## src/rtl/mux_scan_param.sv

```systemverilog
// mux_scan_param: parametrised CH-channel, W-bit registered multiplexer with
// a direct-select mode and a round-robin auto-scan mode.
//
// Ports:
//   clk        rising-edge clock
//   rst        asynchronous active-high reset
//   i          packed channel data, channel k at i[k*W +: W]
//   s          direct-mode select; scan start channel on scan entry
//   mode       0 = direct, 1 = auto-scan
//   en         per-channel enable mask (scan mode only)
//   dwell      cycles spent on each channel in scan mode (0 behaves as 1)
//   o          registered selected data
//   o_valid    o/o_ch carry a legal channel's data
//   o_ch       channel index currently driving o
//   scan_wrap  one-cycle pulse when the scan pointer wraps to a lower-or-equal index
module mux_scan_param #(
  parameter int CH   = 16,
  parameter int W    = 8,
  parameter int SELW = 4,
  parameter int DWW  = 8
) (
  input  logic            clk,
  input  logic            rst,
  input  logic [CH*W-1:0] i,
  input  logic [SELW-1:0] s,
  input  logic            mode,
  input  logic [CH-1:0]   en,
  input  logic [DWW-1:0]  dwell,
  output logic [W-1:0]    o,
  output logic            o_valid,
  output logic [SELW-1:0] o_ch,
  output logic            scan_wrap
);

  logic [W-1:0] ch_data [CH];

  for (genvar k = 0; k < CH; k++) begin : g_unpack
    assign ch_data[k] = i[k*W +: W];
  end

  // Loop-based lookups keep every index in range even when CH is not a
  // power of two and the select can exceed the last channel.
  function automatic logic idx_legal(input logic [SELW-1:0] idx);
    logic r;
    r = 1'b0;
    for (int j = 0; j < CH; j++)
      if (int'(idx) == j) r = 1'b1;
    return r;
  endfunction

  function automatic logic en_at(input logic [CH-1:0] m, input logic [SELW-1:0] idx);
    logic r;
    r = 1'b0;
    for (int j = 0; j < CH; j++)
      if (int'(idx) == j) r = m[j];
    return r;
  endfunction

  function automatic logic [W-1:0] pick(input logic [SELW-1:0] idx);
    logic [W-1:0] r;
    r = '0;
    for (int j = 0; j < CH; j++)
      if (int'(idx) == j) r = ch_data[j];
    return r;
  endfunction

  // Circular priority search: lowest enabled index above 'from' (or at it
  // when incl is set), otherwise the lowest enabled index overall (wrap).
  // The caller handles the all-disabled case separately.
  function automatic logic [SELW-1:0] find_en(input logic [CH-1:0] m,
                                              input logic [SELW-1:0] from,
                                              input logic incl);
    logic [SELW-1:0] hi, lo;
    logic            hi_ok;
    hi    = '0;
    lo    = '0;
    hi_ok = 1'b0;
    for (int j = CH - 1; j >= 0; j--) begin
      if (m[j]) begin
        lo = SELW'(j);
        if (j > int'(from) || (incl && j == int'(from))) begin
          hi    = SELW'(j);
          hi_ok = 1'b1;
        end
      end
    end
    return hi_ok ? hi : lo;
  endfunction

  logic [SELW-1:0] ptr, ptr_n;
  logic [DWW-1:0]  dcnt, dcnt_n;
  logic            mode_q;
  logic [W-1:0]    o_n;
  logic            o_valid_n;
  logic [SELW-1:0] o_ch_n;
  logic            wrap_n;

  logic [DWW-1:0]  dlim;
  logic [SELW-1:0] nxt, start;
  logic            any_en;

  // dlim is the last dcnt value of a dwell; dcnt at or past it advances,
  // so shrinking dwell mid-dwell takes effect immediately.
  assign dlim   = (dwell == '0) ? '0 : dwell - DWW'(1);
  assign nxt    = find_en(en, ptr, 1'b0);
  assign start  = find_en(en, s, 1'b1);
  assign any_en = |en;

  always_comb begin
    ptr_n     = ptr;
    dcnt_n    = dcnt;
    o_n       = o;
    o_valid_n = o_valid;
    o_ch_n    = o_ch;
    wrap_n    = 1'b0;
    if (!mode) begin
      dcnt_n = '0;
      o_ch_n = s;
      if (idx_legal(s)) begin
        o_n       = pick(s);
        o_valid_n = 1'b1;
      end else begin
        o_n       = '0;
        o_valid_n = 1'b0;
      end
    end else if (!mode_q) begin
      // Scan entry: position on the first enabled channel at or after s.
      ptr_n     = any_en ? start : s;
      dcnt_n    = '0;
      o_valid_n = 1'b0;
    end else if (!any_en) begin
      o_n       = '0;
      o_valid_n = 1'b0;
    end else if (!en_at(en, ptr)) begin
      // Current channel was disabled mid-dwell: skip ahead without output.
      o_n       = '0;
      o_valid_n = 1'b0;
      ptr_n     = nxt;
      dcnt_n    = '0;
      wrap_n    = (nxt <= ptr);
    end else begin
      o_n       = pick(ptr);
      o_ch_n    = ptr;
      o_valid_n = 1'b1;
      if (dcnt >= dlim) begin
        dcnt_n = '0;
        ptr_n  = nxt;
        wrap_n = (nxt <= ptr);
      end else begin
        dcnt_n = dcnt + DWW'(1);
      end
    end
  end

  always_ff @(posedge clk or posedge rst) begin
    if (rst) begin
      ptr       <= '0;
      dcnt      <= '0;
      mode_q    <= 1'b0;
      o         <= '0;
      o_valid   <= 1'b0;
      o_ch      <= '0;
      scan_wrap <= 1'b0;
    end else begin
      ptr       <= ptr_n;
      dcnt      <= dcnt_n;
      mode_q    <= mode;
      o         <= o_n;
      o_valid   <= o_valid_n;
      o_ch      <= o_ch_n;
      scan_wrap <= wrap_n;
    end
  end

endmodule

```

## config.mk

```make
export PLATFORM = ihp-sg13g2
export DESIGN_NAME = mux_scan_param
export DESIGN_NICKNAME = d
export VERILOG_FILES = /design/src/rtl/mux_scan_param.sv
export SDC_FILE = /design/constraint.sdc
export NUM_CORES = 1
export LEC_CHECK = 0
export BUFFER_PORTS_ARGS = -buffer_cell sg13g2_buf_2
export CAP_MARGIN = 25
export CELL_PAD_IN_SITES_DETAIL_PLACEMENT = 0
export CELL_PAD_IN_SITES_GLOBAL_PLACEMENT = 1
export CORE_MARGIN = 25
export CORE_UTILIZATION = 30
export CTS_BUF_LIST = sg13g2_buf_16
export CTS_CLUSTER_DIAMETER = 30
export DETAILED_ROUTE_END_ITERATION = 12
export MAX_ROUTING_LAYER = Metal4
export PLACE_DENSITY = 0.68
export SETUP_SLACK_MARGIN = 0.1
export SLEW_MARGIN = 10
export SYNTH_ARGS = -nofsm -noshare
export SYNTH_HDL_FRONTEND = slang
export SYNTH_SLANG_ARGS = --single-unit
export TNS_END_PERCENT = 10
```

## constraint.sdc

```tcl
create_clock -name clk -period 1.7 [get_ports clk]
set_input_delay 0.34 -clock clk [delete_from_list [all_inputs] [get_ports clk]]
set_output_delay 0.34 -clock clk [all_outputs]
set_load 0.005 [all_outputs]
```

==> results of run 1 <==
[flip-flops by register name, indices dropped and copies added, names as in the netlist]
name	cells
o_ch	4
mode_q	1
dcnt	8
ptr	4
scan_wrap	1
o_valid	1
o	8
[repair_timing]
| item | in CTS | in global routing |
|---|---|---|
| setup buffers | 0 | 2 |
| resized for setup | 5 | 9 |
| setup endpoints to repair | 16 | 24 |
| pin swaps | 0 | 5 |
[power breakdown]
group | total (mW) | internal (mW) | switching [mW]
clock network | 0.611 | 0.430 | 0.180
registers | 1.18 | 1.07 | 0.105
logic | 3.84 | 1.71 | 2.14
total | 5.64 | 3.21 | 2.42
[per-layer routing]
metal   global-route usage  part of all wire
Metal2              0.2198              0.44
Metal5                   -                 0
Metal3              0.1695              0.49
Metal4            0.004259             0.067
[worst max-delay path by stage]
stage,start,end,slack (ps),cells after the start
3_3_place_gp,dwell[3],ptr[2],-4,9
5_1_grt,dwell[1],ptr[0],7,9
6_report,ptr[1],ptr[1],80,10
4_1_cts,ptr[3],o[5],90,12
3_5_place_dp,dwell[3],ptr[0],-30,9
2_1_floorplan,dwell[0],ptr[0],70,11
[placed cells by master (no fill, tap or decap), types with 3 or more instances in the layout]
cell type  count
and3_1         3
nor2b_1       25
buf_4          7
nand2b_1      33
a21o_1        15
a221oi_1      30
nand4_1        9
nand3b_1       5
nor2_1        64
nor3_2         3
nor4_1        12
or2_1         11
inv_1         30
buf_16         5
buf_8         11
nand2_1       59
buf_2        210
o21ai_1       75
a22oi_1       79
dfrbpq_2       4
mux4_1         7
and2_1        29
or4_1          4
buf_1        144
a21oi_1       68
nand3_1       40
dfrbpq_1      23
nor3_1        19
mux2_1        53
[worst max-delay path, cell delays in order (launching register included)]
cell and delay [ps]:
dfrbpq_2 220, buf_8 100, buf_1 110, nor3_1 180, nand2_1 130, o21ai_1 100, buf_1 130, o21ai_1 80
a221oi_1 200, a22oi_1 100, mux2_2 150
[stage by stage]
step | utilization | cells | setup WS (ps)
6_report | 0.3941 | 1097 | 78.96
5_1_grt | 0.3941 | 1097 | 7.394
3_3_place_gp | 0.3846 | 1089 | -3.774
4_1_cts | 0.3927 | 1095 | 90.74
2_1_floorplan | - | 804 | 74.97
3_5_place_dp | 0.3846 | 1089 | -30.19
[layout make-up]
cell class              count  area, sq um
multi-input cells         661         7025
fillers                  2084        18560
flip-flops and latches     27         1330
clock buffers               5        226.8
clock inverters             1        5.443
repair buffers            372         3311
inverters                  31        172.4
[cells by family after synthesis]
group / Yosys count / share of synthesized area
mux: 62 / 0.1352
compound gates: 269 / 0.2990
xor+xnor: 2 / 0.003096
buf+inv: 116 / 0.1130
simple gates: 328 / 0.3086
flops: 27 / 0.1411
==> impl_metrics.ini, run 1 <==
[layout]
drive_gt1_frac = 0.2334
finish.instance_area_sq_um = 12070
antenna_cells = 0
fin_nets = 1257
area_growth_syn_to_layout_pct = 28.68

[drt]
vias = 7387
wl_per_cell_microns = 35.53
viasPerCell = 6.734
dr.pass1.iters = 5
wl_metal3_microns = 19050
wl_metal2_microns = 17300
wl_metal4_microns = 2622
wirelength_microns = 38970
postRouteAntennaNets = 0
drc_errors = 0
first_iter_violations = 550

[sta]
layout_min_cycle_time_ps = 1621
rsz0062_at_grt = true
hold_viol = 0
drv_fanout = 0
report.final.slew_viol_count = 0
post-route-period-util = 0.9536
clock_skew_ps = 1.334
tightest_slew_ps = 304.4
max_clock_freq_mhz = 616.9
finalSetupViolations = 0
whs_ps = 319.3
timing.setup.tns_ps = 0
slew_headroom = 0.8786

[floorplan]
core_area_sq_um = 30630
die_x_microns = 226.8
io_pins = 173
fp.dieArea_sq_um = 51450
initial_core_util = 0.3062
taps = 0
dieHeight_microns = 226.8
rows = 46

[clock_tree]
cts_tree = built
cts-buffers-inserted = 5
clock_latency_ps = 140
clk_pin_slew_ps = 20
cts_hold_buf = 0
clock_sinks = 27
cts-root-buf = buf_16
htreeDepth = 2
cts_max_path_buffers = 2

[logic_synthesis]
netlist_instances = 804
post_synth_instance_area_sq_um = 9380
ys_seq_area_frac = 0.1411
ys_warn_count = 1
synth_cell_type_count = 38
ys_seq_elements = 27
post-synth-top-area-cell = dfrbpq_1
synth_top_area_frac = 0.1411
syn_nets = 963
synth_area_leaders = dfrbpq_1 14%, mux2_1 10%, a22oi_1 9.1%
yosys-top-cells-count = 79 x a22oi_1, 75 x o21ai_1, 69 x a21oi_1
postSynthAreaPerCell_sq_um = 11.67
ys.flop_type = dfrbpq_1
synth.most_common_cell = a22oi_1

[placement]
place_hpwl_microns = 33830
placed_area_sq_um = 11780
place_congestion = 0.7490
portBuffers = 172

[grt]
gr-total-overflow = 0
first_global_vias = 7492
antenna_found_initial = 0
grt_pass1_wl_microns = 55690
grt_max_degree = 9
grt.total_usage = 0.1344

[worst_hold_path]
hp-start = dcnt[1]
holdPathEnd = dcnt[2]
hold_path_depth = 2
hp-class = flip-flop to flip-flop

[setup_path]
r2r_start = ptr[1]
r2r-end = ptr[1]
cp.required_ps = 1720
cp_data_arrival_time_ps = 1640
ff2ff_setup_slack_ps = 80
critPathCaptureType = flip-flop
cp-start-kind = flip-flop
reg2reg_depth = 10
crit_type = flip-flop to flip-flop
cp_max_fo = 7

[power]
power_mw = 5.635
power.leakage_nw = 1207
p_per_area_nw_per_um2 = 466.8
vdd_drop_max_uv = 7231

[job]
maxCapViolCount = 0

[status]
status = finished, final reports clean
Power figures use the tool's default switching activity.
==> run 2: changes to the inputs <==
Settings changed: CTS_BUF_LIST sg13g2_buf_16 to not set.
==> run 2 against run 1 <==
Routed wire length about the same; die area unchanged; cell area decreased by 0.60%; fmax increased by 1.6%; count of clock-buffer cells in the layout unchanged; largest power group unchanged; highest routed layer unchanged.
==> impl_metrics.ini, run 2 (synthesized netlist as in run 1, its figures left out) <==
[status]
status = finished, final reports clean

[setup_path]
cp_slowest_cell = nor4_1
r2r-end = ptr[0]
worstPathCellList = buf_8, buf_2, buf_2, nand3_1, a22oi_1, o21ai_1, a22oi_1, nor3_1, nor4_1, a221oi_1, a21o_1
ff2ff_setup_slack_ps = 100
cp_max_fo = 8
r2r_start = ptr[3]
critPathCaptureType = flip-flop
crit_type = flip-flop to flip-flop
cp_data_arrival_time_ps = 1630
cp-start-kind = flip-flop
reg2reg_depth = 11
cp.required_ps = 1730
cpPeakStageDelay_ps = 200

[placement]
place_hpwl_microns = 33830
place_congestion = 0.7490
portBuffers = 172
dp_cells = 1089
pre_cts_ws_ps = -30.19

[sta]
setup_slack_ps = 104.0
drv_fanout = 0
max_clock_freq_mhz = 626.6
report.final.slew_viol_count = 0
post-route-period-util = 0.9388
rsz0062_at_grt = true
timing.setup.tns_ps = 0
slew_headroom = 0.8781
layout_min_cycle_time_ps = 1596
hold_viol = 0
finalSetupViolations = 0
tightest_slew_ps = 305.8
clock_skew_ps = 0.7745

[clock_tree]
cts_max_path_buffers = 2
htreeDepth = 2
cts_hold_buf = 0
clock_sinks = 27
cts-buffers-inserted = 5
cts_tree = built
clock_latency_ps = 140
cts-root-buf = buf_8
clk_pin_slew_ps = 30

[floorplan]
initial_core_util = 0.3062
fp.dieArea_sq_um = 51450
io_pins = 173
core_area_sq_um = 30630
dieHeight_microns = 226.8
taps = 0
die_x_microns = 226.8
rows = 46

[drt]
first_iter_violations = 544
wirelength_microns = 39000
vias = 7373
wl_per_cell_microns = 35.55
viasPerCell = 6.721
dr.pass1.iters = 4
drc_errors = 0
wl_metal4_microns = 2429
wl_metal2_microns = 17420
wl_metal3_microns = 19150
postRouteAntennaNets = 0

[grt]
grt.total_usage = 0.1344
grt_pass1_wl_microns = 55670
gr-total-overflow = 0
first_global_vias = 7483
antenna_found_initial = 0
grt_max_degree = 9

[worst_hold_path]
hp-class = flip-flop to flip-flop
hp-start = dcnt[1]
hold_path_depth = 2
holdPathEnd = dcnt[2]

[layout]
final_common_cell = buf_2
finalNonFillerCells = 1097
fin_nets = 1257
top_regs = dcnt x8, o x8
layout_common_cells = 209 x buf_2, 145 x buf_1, 79 x a22oi_1
antenna_cells = 0
drive_gt1_frac = 0.2352
area_growth_syn_to_layout_pct = 27.91

[power]
vdd_drop_max_uv = 7172
p_per_area_nw_per_um2 = 452.7
power.leakage_nw = 1208

[job]
maxCapViolCount = 0
==> run 2: cell count changes in the layout (fill, tap and decap cells not counted) <==
cell     change
buf_2        -1
nor3_2       +1
nor3_1       -1
nor2b_2      +1
nor2b_1      -1
a21oi_1      -1
buf_1        +1
buf_8        +4
a21oi_2      +1
buf_16       -4
==> run 2: cell type report <==
| cell class | count | area [sq um] |
|---|---|---|
| fill | 2094 | 18630 |
| multi-input combinational | 661 | 7042 |
| timing repair buffer | 372 | 3331 |
| sequential | 27 | 1330 |
| inverter | 31 | 172.4 |
| clock buffer | 5 | 117.9 |
| clock inverter | 1 | 5.443 |
==> run 2: critical path: cells and delay by family, from the launching register on <==
family,cells,cell delay (ps)
AOI/OAI and AO/OA,5,530
and+or+nand+nor,3,380
buffers and inverters,3,370
DFF,1,190
==> run 2: where the power goes <==
| part | switching [mW] | total, mW | internal (mW) |
|---|---|---|---|
| sequential | 0.108 | 1.18 | 1.07 |
| clock | 0.148 | 0.369 | 0.219 |
| combinational | 2.15 | 3.88 | 1.74 |
==> run 2: timing repair <==
action | 4_1_cts | 5_1_grt
setup endpoints to repair | 16 | 22
pin swaps | 0 | 4
gates resized for setup | 5 | 12
setup buffers | 0 | 2
==> run 2: routing by layer <==
layer	vias up	share of wire	track usage
Metal3	337	0.49	0.1696
Metal4	0	0.062	0.004259
Metal1	3560	-	-
Metal5	-	0	-
Metal2	3476	0.45	0.2197
==> run 2: how the worst max path moves through the flow <==
stage,from,to,cells after the start
6_report,ptr[3],ptr[0],11
5_1_grt,ptr[3],ptr[1],11
4_1_cts,ptr[3],o[5],12
3_5_place_dp,dwell[3],ptr[0],9
3_3_place_gp,dwell[3],ptr[2],9
2_1_floorplan,dwell[0],ptr[0],11
==> run 2: per-stage QoR <==
step / cell area (sq um) / hold WS (ps) / utilization / total power, mW
finish: 12000 / 318.4 / 0.3917 / 5.432
CTS: 11920 / 324.1 / 0.3891 / 5.301
floorplan: 9411 / 287.1 / - / 3.472
global route: 12000 / 342.6 / 0.3917 / 5.756
detailed placement: 11780 / 314.5 / 0.3846 / 4.905
global placement: 11780 / 316.5 / 0.3846 / 4.920
==> run 3: changes to the inputs <==
Settings changed: CORE_ASPECT_RATIO set to 1.2.
==> run 3 against run 2 <==
Critical path depth is the same; sequential power is essentially flat; fmax shrank 1.4%; power grew 0.59%; cell count shrank 1.5%; count of clock-buffer cells in the layout is the same; routed wire length grew 0.60%; global-route usage is essentially flat; die area grew 0.14%; worst hold slack gained 5.3 ps; critical path type is now input pin to flip-flop; critical endpoint unchanged; largest power group unchanged.
==> impl_metrics.ini, run 3 (synthesized netlist as in run 1, its figures left out) <==
[clock_tree]
cts-buffers-inserted = 5
clk_pin_slew_ps = 30
htreeDepth = 2
cts-root-buf = buf_8
clock_latency_ps = 140
cts_hold_buf = 0
cts_tree = built
cts_max_path_buffers = 2
clock_sinks = 27

[status]
status = finished, final reports clean

[layout]
final_util = 0.3916
final_common_cell = buf_2
layout_common_cells = 214 x buf_2, 121 x buf_1, 79 x a22oi_1
finish.instance_area_sq_um = 11900
drive_gt1_frac = 0.2454
n_fill_cell = 2101
antenna_cells = 0
area_growth_syn_to_layout_pct = 26.87
multi_input_area_sq_um = 7038
seqCellArea_sq_um = 1330
finalNonFillerCells = 1080
fin_nets = 1240
top_regs = dcnt x8, o x8

[setup_path]
cp_data_arrival_time_ps = 1640
r2r-end = ptr[1]
cp_max_fo = 5
cp-start-kind = input pin
crit_type = input pin to flip-flop
cp.required_ps = 1720
reg2reg_depth = 11
r2r_start = ptr[1]
critPathCaptureType = flip-flop
ff2ff_setup_slack_ps = 80

[worst_hold_path]
hold_path_depth = 2
holdPathEnd = dcnt[7]
hp-start = dcnt[7]
hp-class = flip-flop to flip-flop

[sta]
slew_headroom = 0.8838
report.final.slew_viol_count = 0
drv_fanout = 0
setup_slack_ps = 80.66
max_clock_freq_mhz = 617.5
finalSetupViolations = 0
hold_viol = 0
timing.setup.tns_ps = 0
clock_skew_ps = 0.5266
whs_ps = 323.7
rsz0062_at_grt = true
tightest_slew_ps = 291.4
layout_min_cycle_time_ps = 1619
post-route-period-util = 0.9526

[placement]
place_hpwl_microns = 33760
pre_cts_ws_ps = -96.78
dp_cells = 1069
placed_area_sq_um = 11630
portBuffers = 172
place_congestion = 0.7297

[grt]
grt_max_degree = 9
grt_pass1_wl_microns = 55590
first_global_vias = 7249
gr-total-overflow = 0
grt.total_usage = 0.1345
antenna_found_initial = 0

[drt]
drc_errors = 0
vias = 7431
wl_per_cell_microns = 36.33
dr.pass1.iters = 5
wl_metal3_microns = 17540
wl_metal2_microns = 18810
viasPerCell = 6.881
postRouteAntennaNets = 0
wl_metal4_microns = 2888
wirelength_microns = 39240
route.top_layer_used = Metal4
first_iter_violations = 701

[floorplan]
taps = 0
fp.dieArea_sq_um = 51520
io_pins = 173
initial_core_util = 0.3087
dieHeight_microns = 243.7
rows = 50
core_area_sq_um = 30390
die_x_microns = 211.4

[power]
power.leakage_nw = 1195
vdd_drop_max_uv = 5799
p_per_area_nw_per_um2 = 459.2
power_mw = 5.464

[job]
maxCapViolCount = 0
==> run 3: power breakdown <==
part / internal, mW / switching [mW]
clock network: 0.219 / 0.146
registers: 1.07 / 0.112
logic: 1.78 / 2.13
total: 3.07 / 2.39
==> run 3: worst max-delay path, cell delays in order <==
cell and delay [ps]:
buf_2 60, buf_1 110, nor4_2 190, a21oi_1 100, or4_1 210, a21o_1 120
a21oi_2 100, o21ai_1 120, buf_1 100, a221oi_1 90, a21o_1 100
==> run 3: metal layers <==
layer / vias to the layer above / GRT usage
Metal5: - / -
Metal4: 0 / 0.004725
Metal3: 413 / 0.1515
Metal2: 3498 / 0.2422
Metal1: 3520 / -
==> run 3: worst max path at each step <==
stage                        start      to  cells past startpoint
after floorplan           dwell[0]  ptr[0]                     11
final                     dwell[0]  ptr[0]                     11
after detailed placement    en[12]  ptr[1]                     10
after global placement      en[12]  ptr[1]                     10
after global routing        ptr[2]  ptr[0]                     10
after CTS                 dwell[0]  ptr[0]                     11
==> run 3: final cells by class <==
class / count / area share
multi-input cells: 661 / 0.5914
repair buffers: 355 / 0.2720
flip-flops and latches: 27 / 0.1118
inverters: 31 / 0.01448
clock buffers: 5 / 0.009910
clock inverters: 1 / 0.0004574
==> run 3: repair_timing <==
item | CTS | global route
gates resized for setup | 9 | 21
setup buffers | 3 | 2
setup endpoints to repair | 21 | 24
pin swaps | 2 | 9
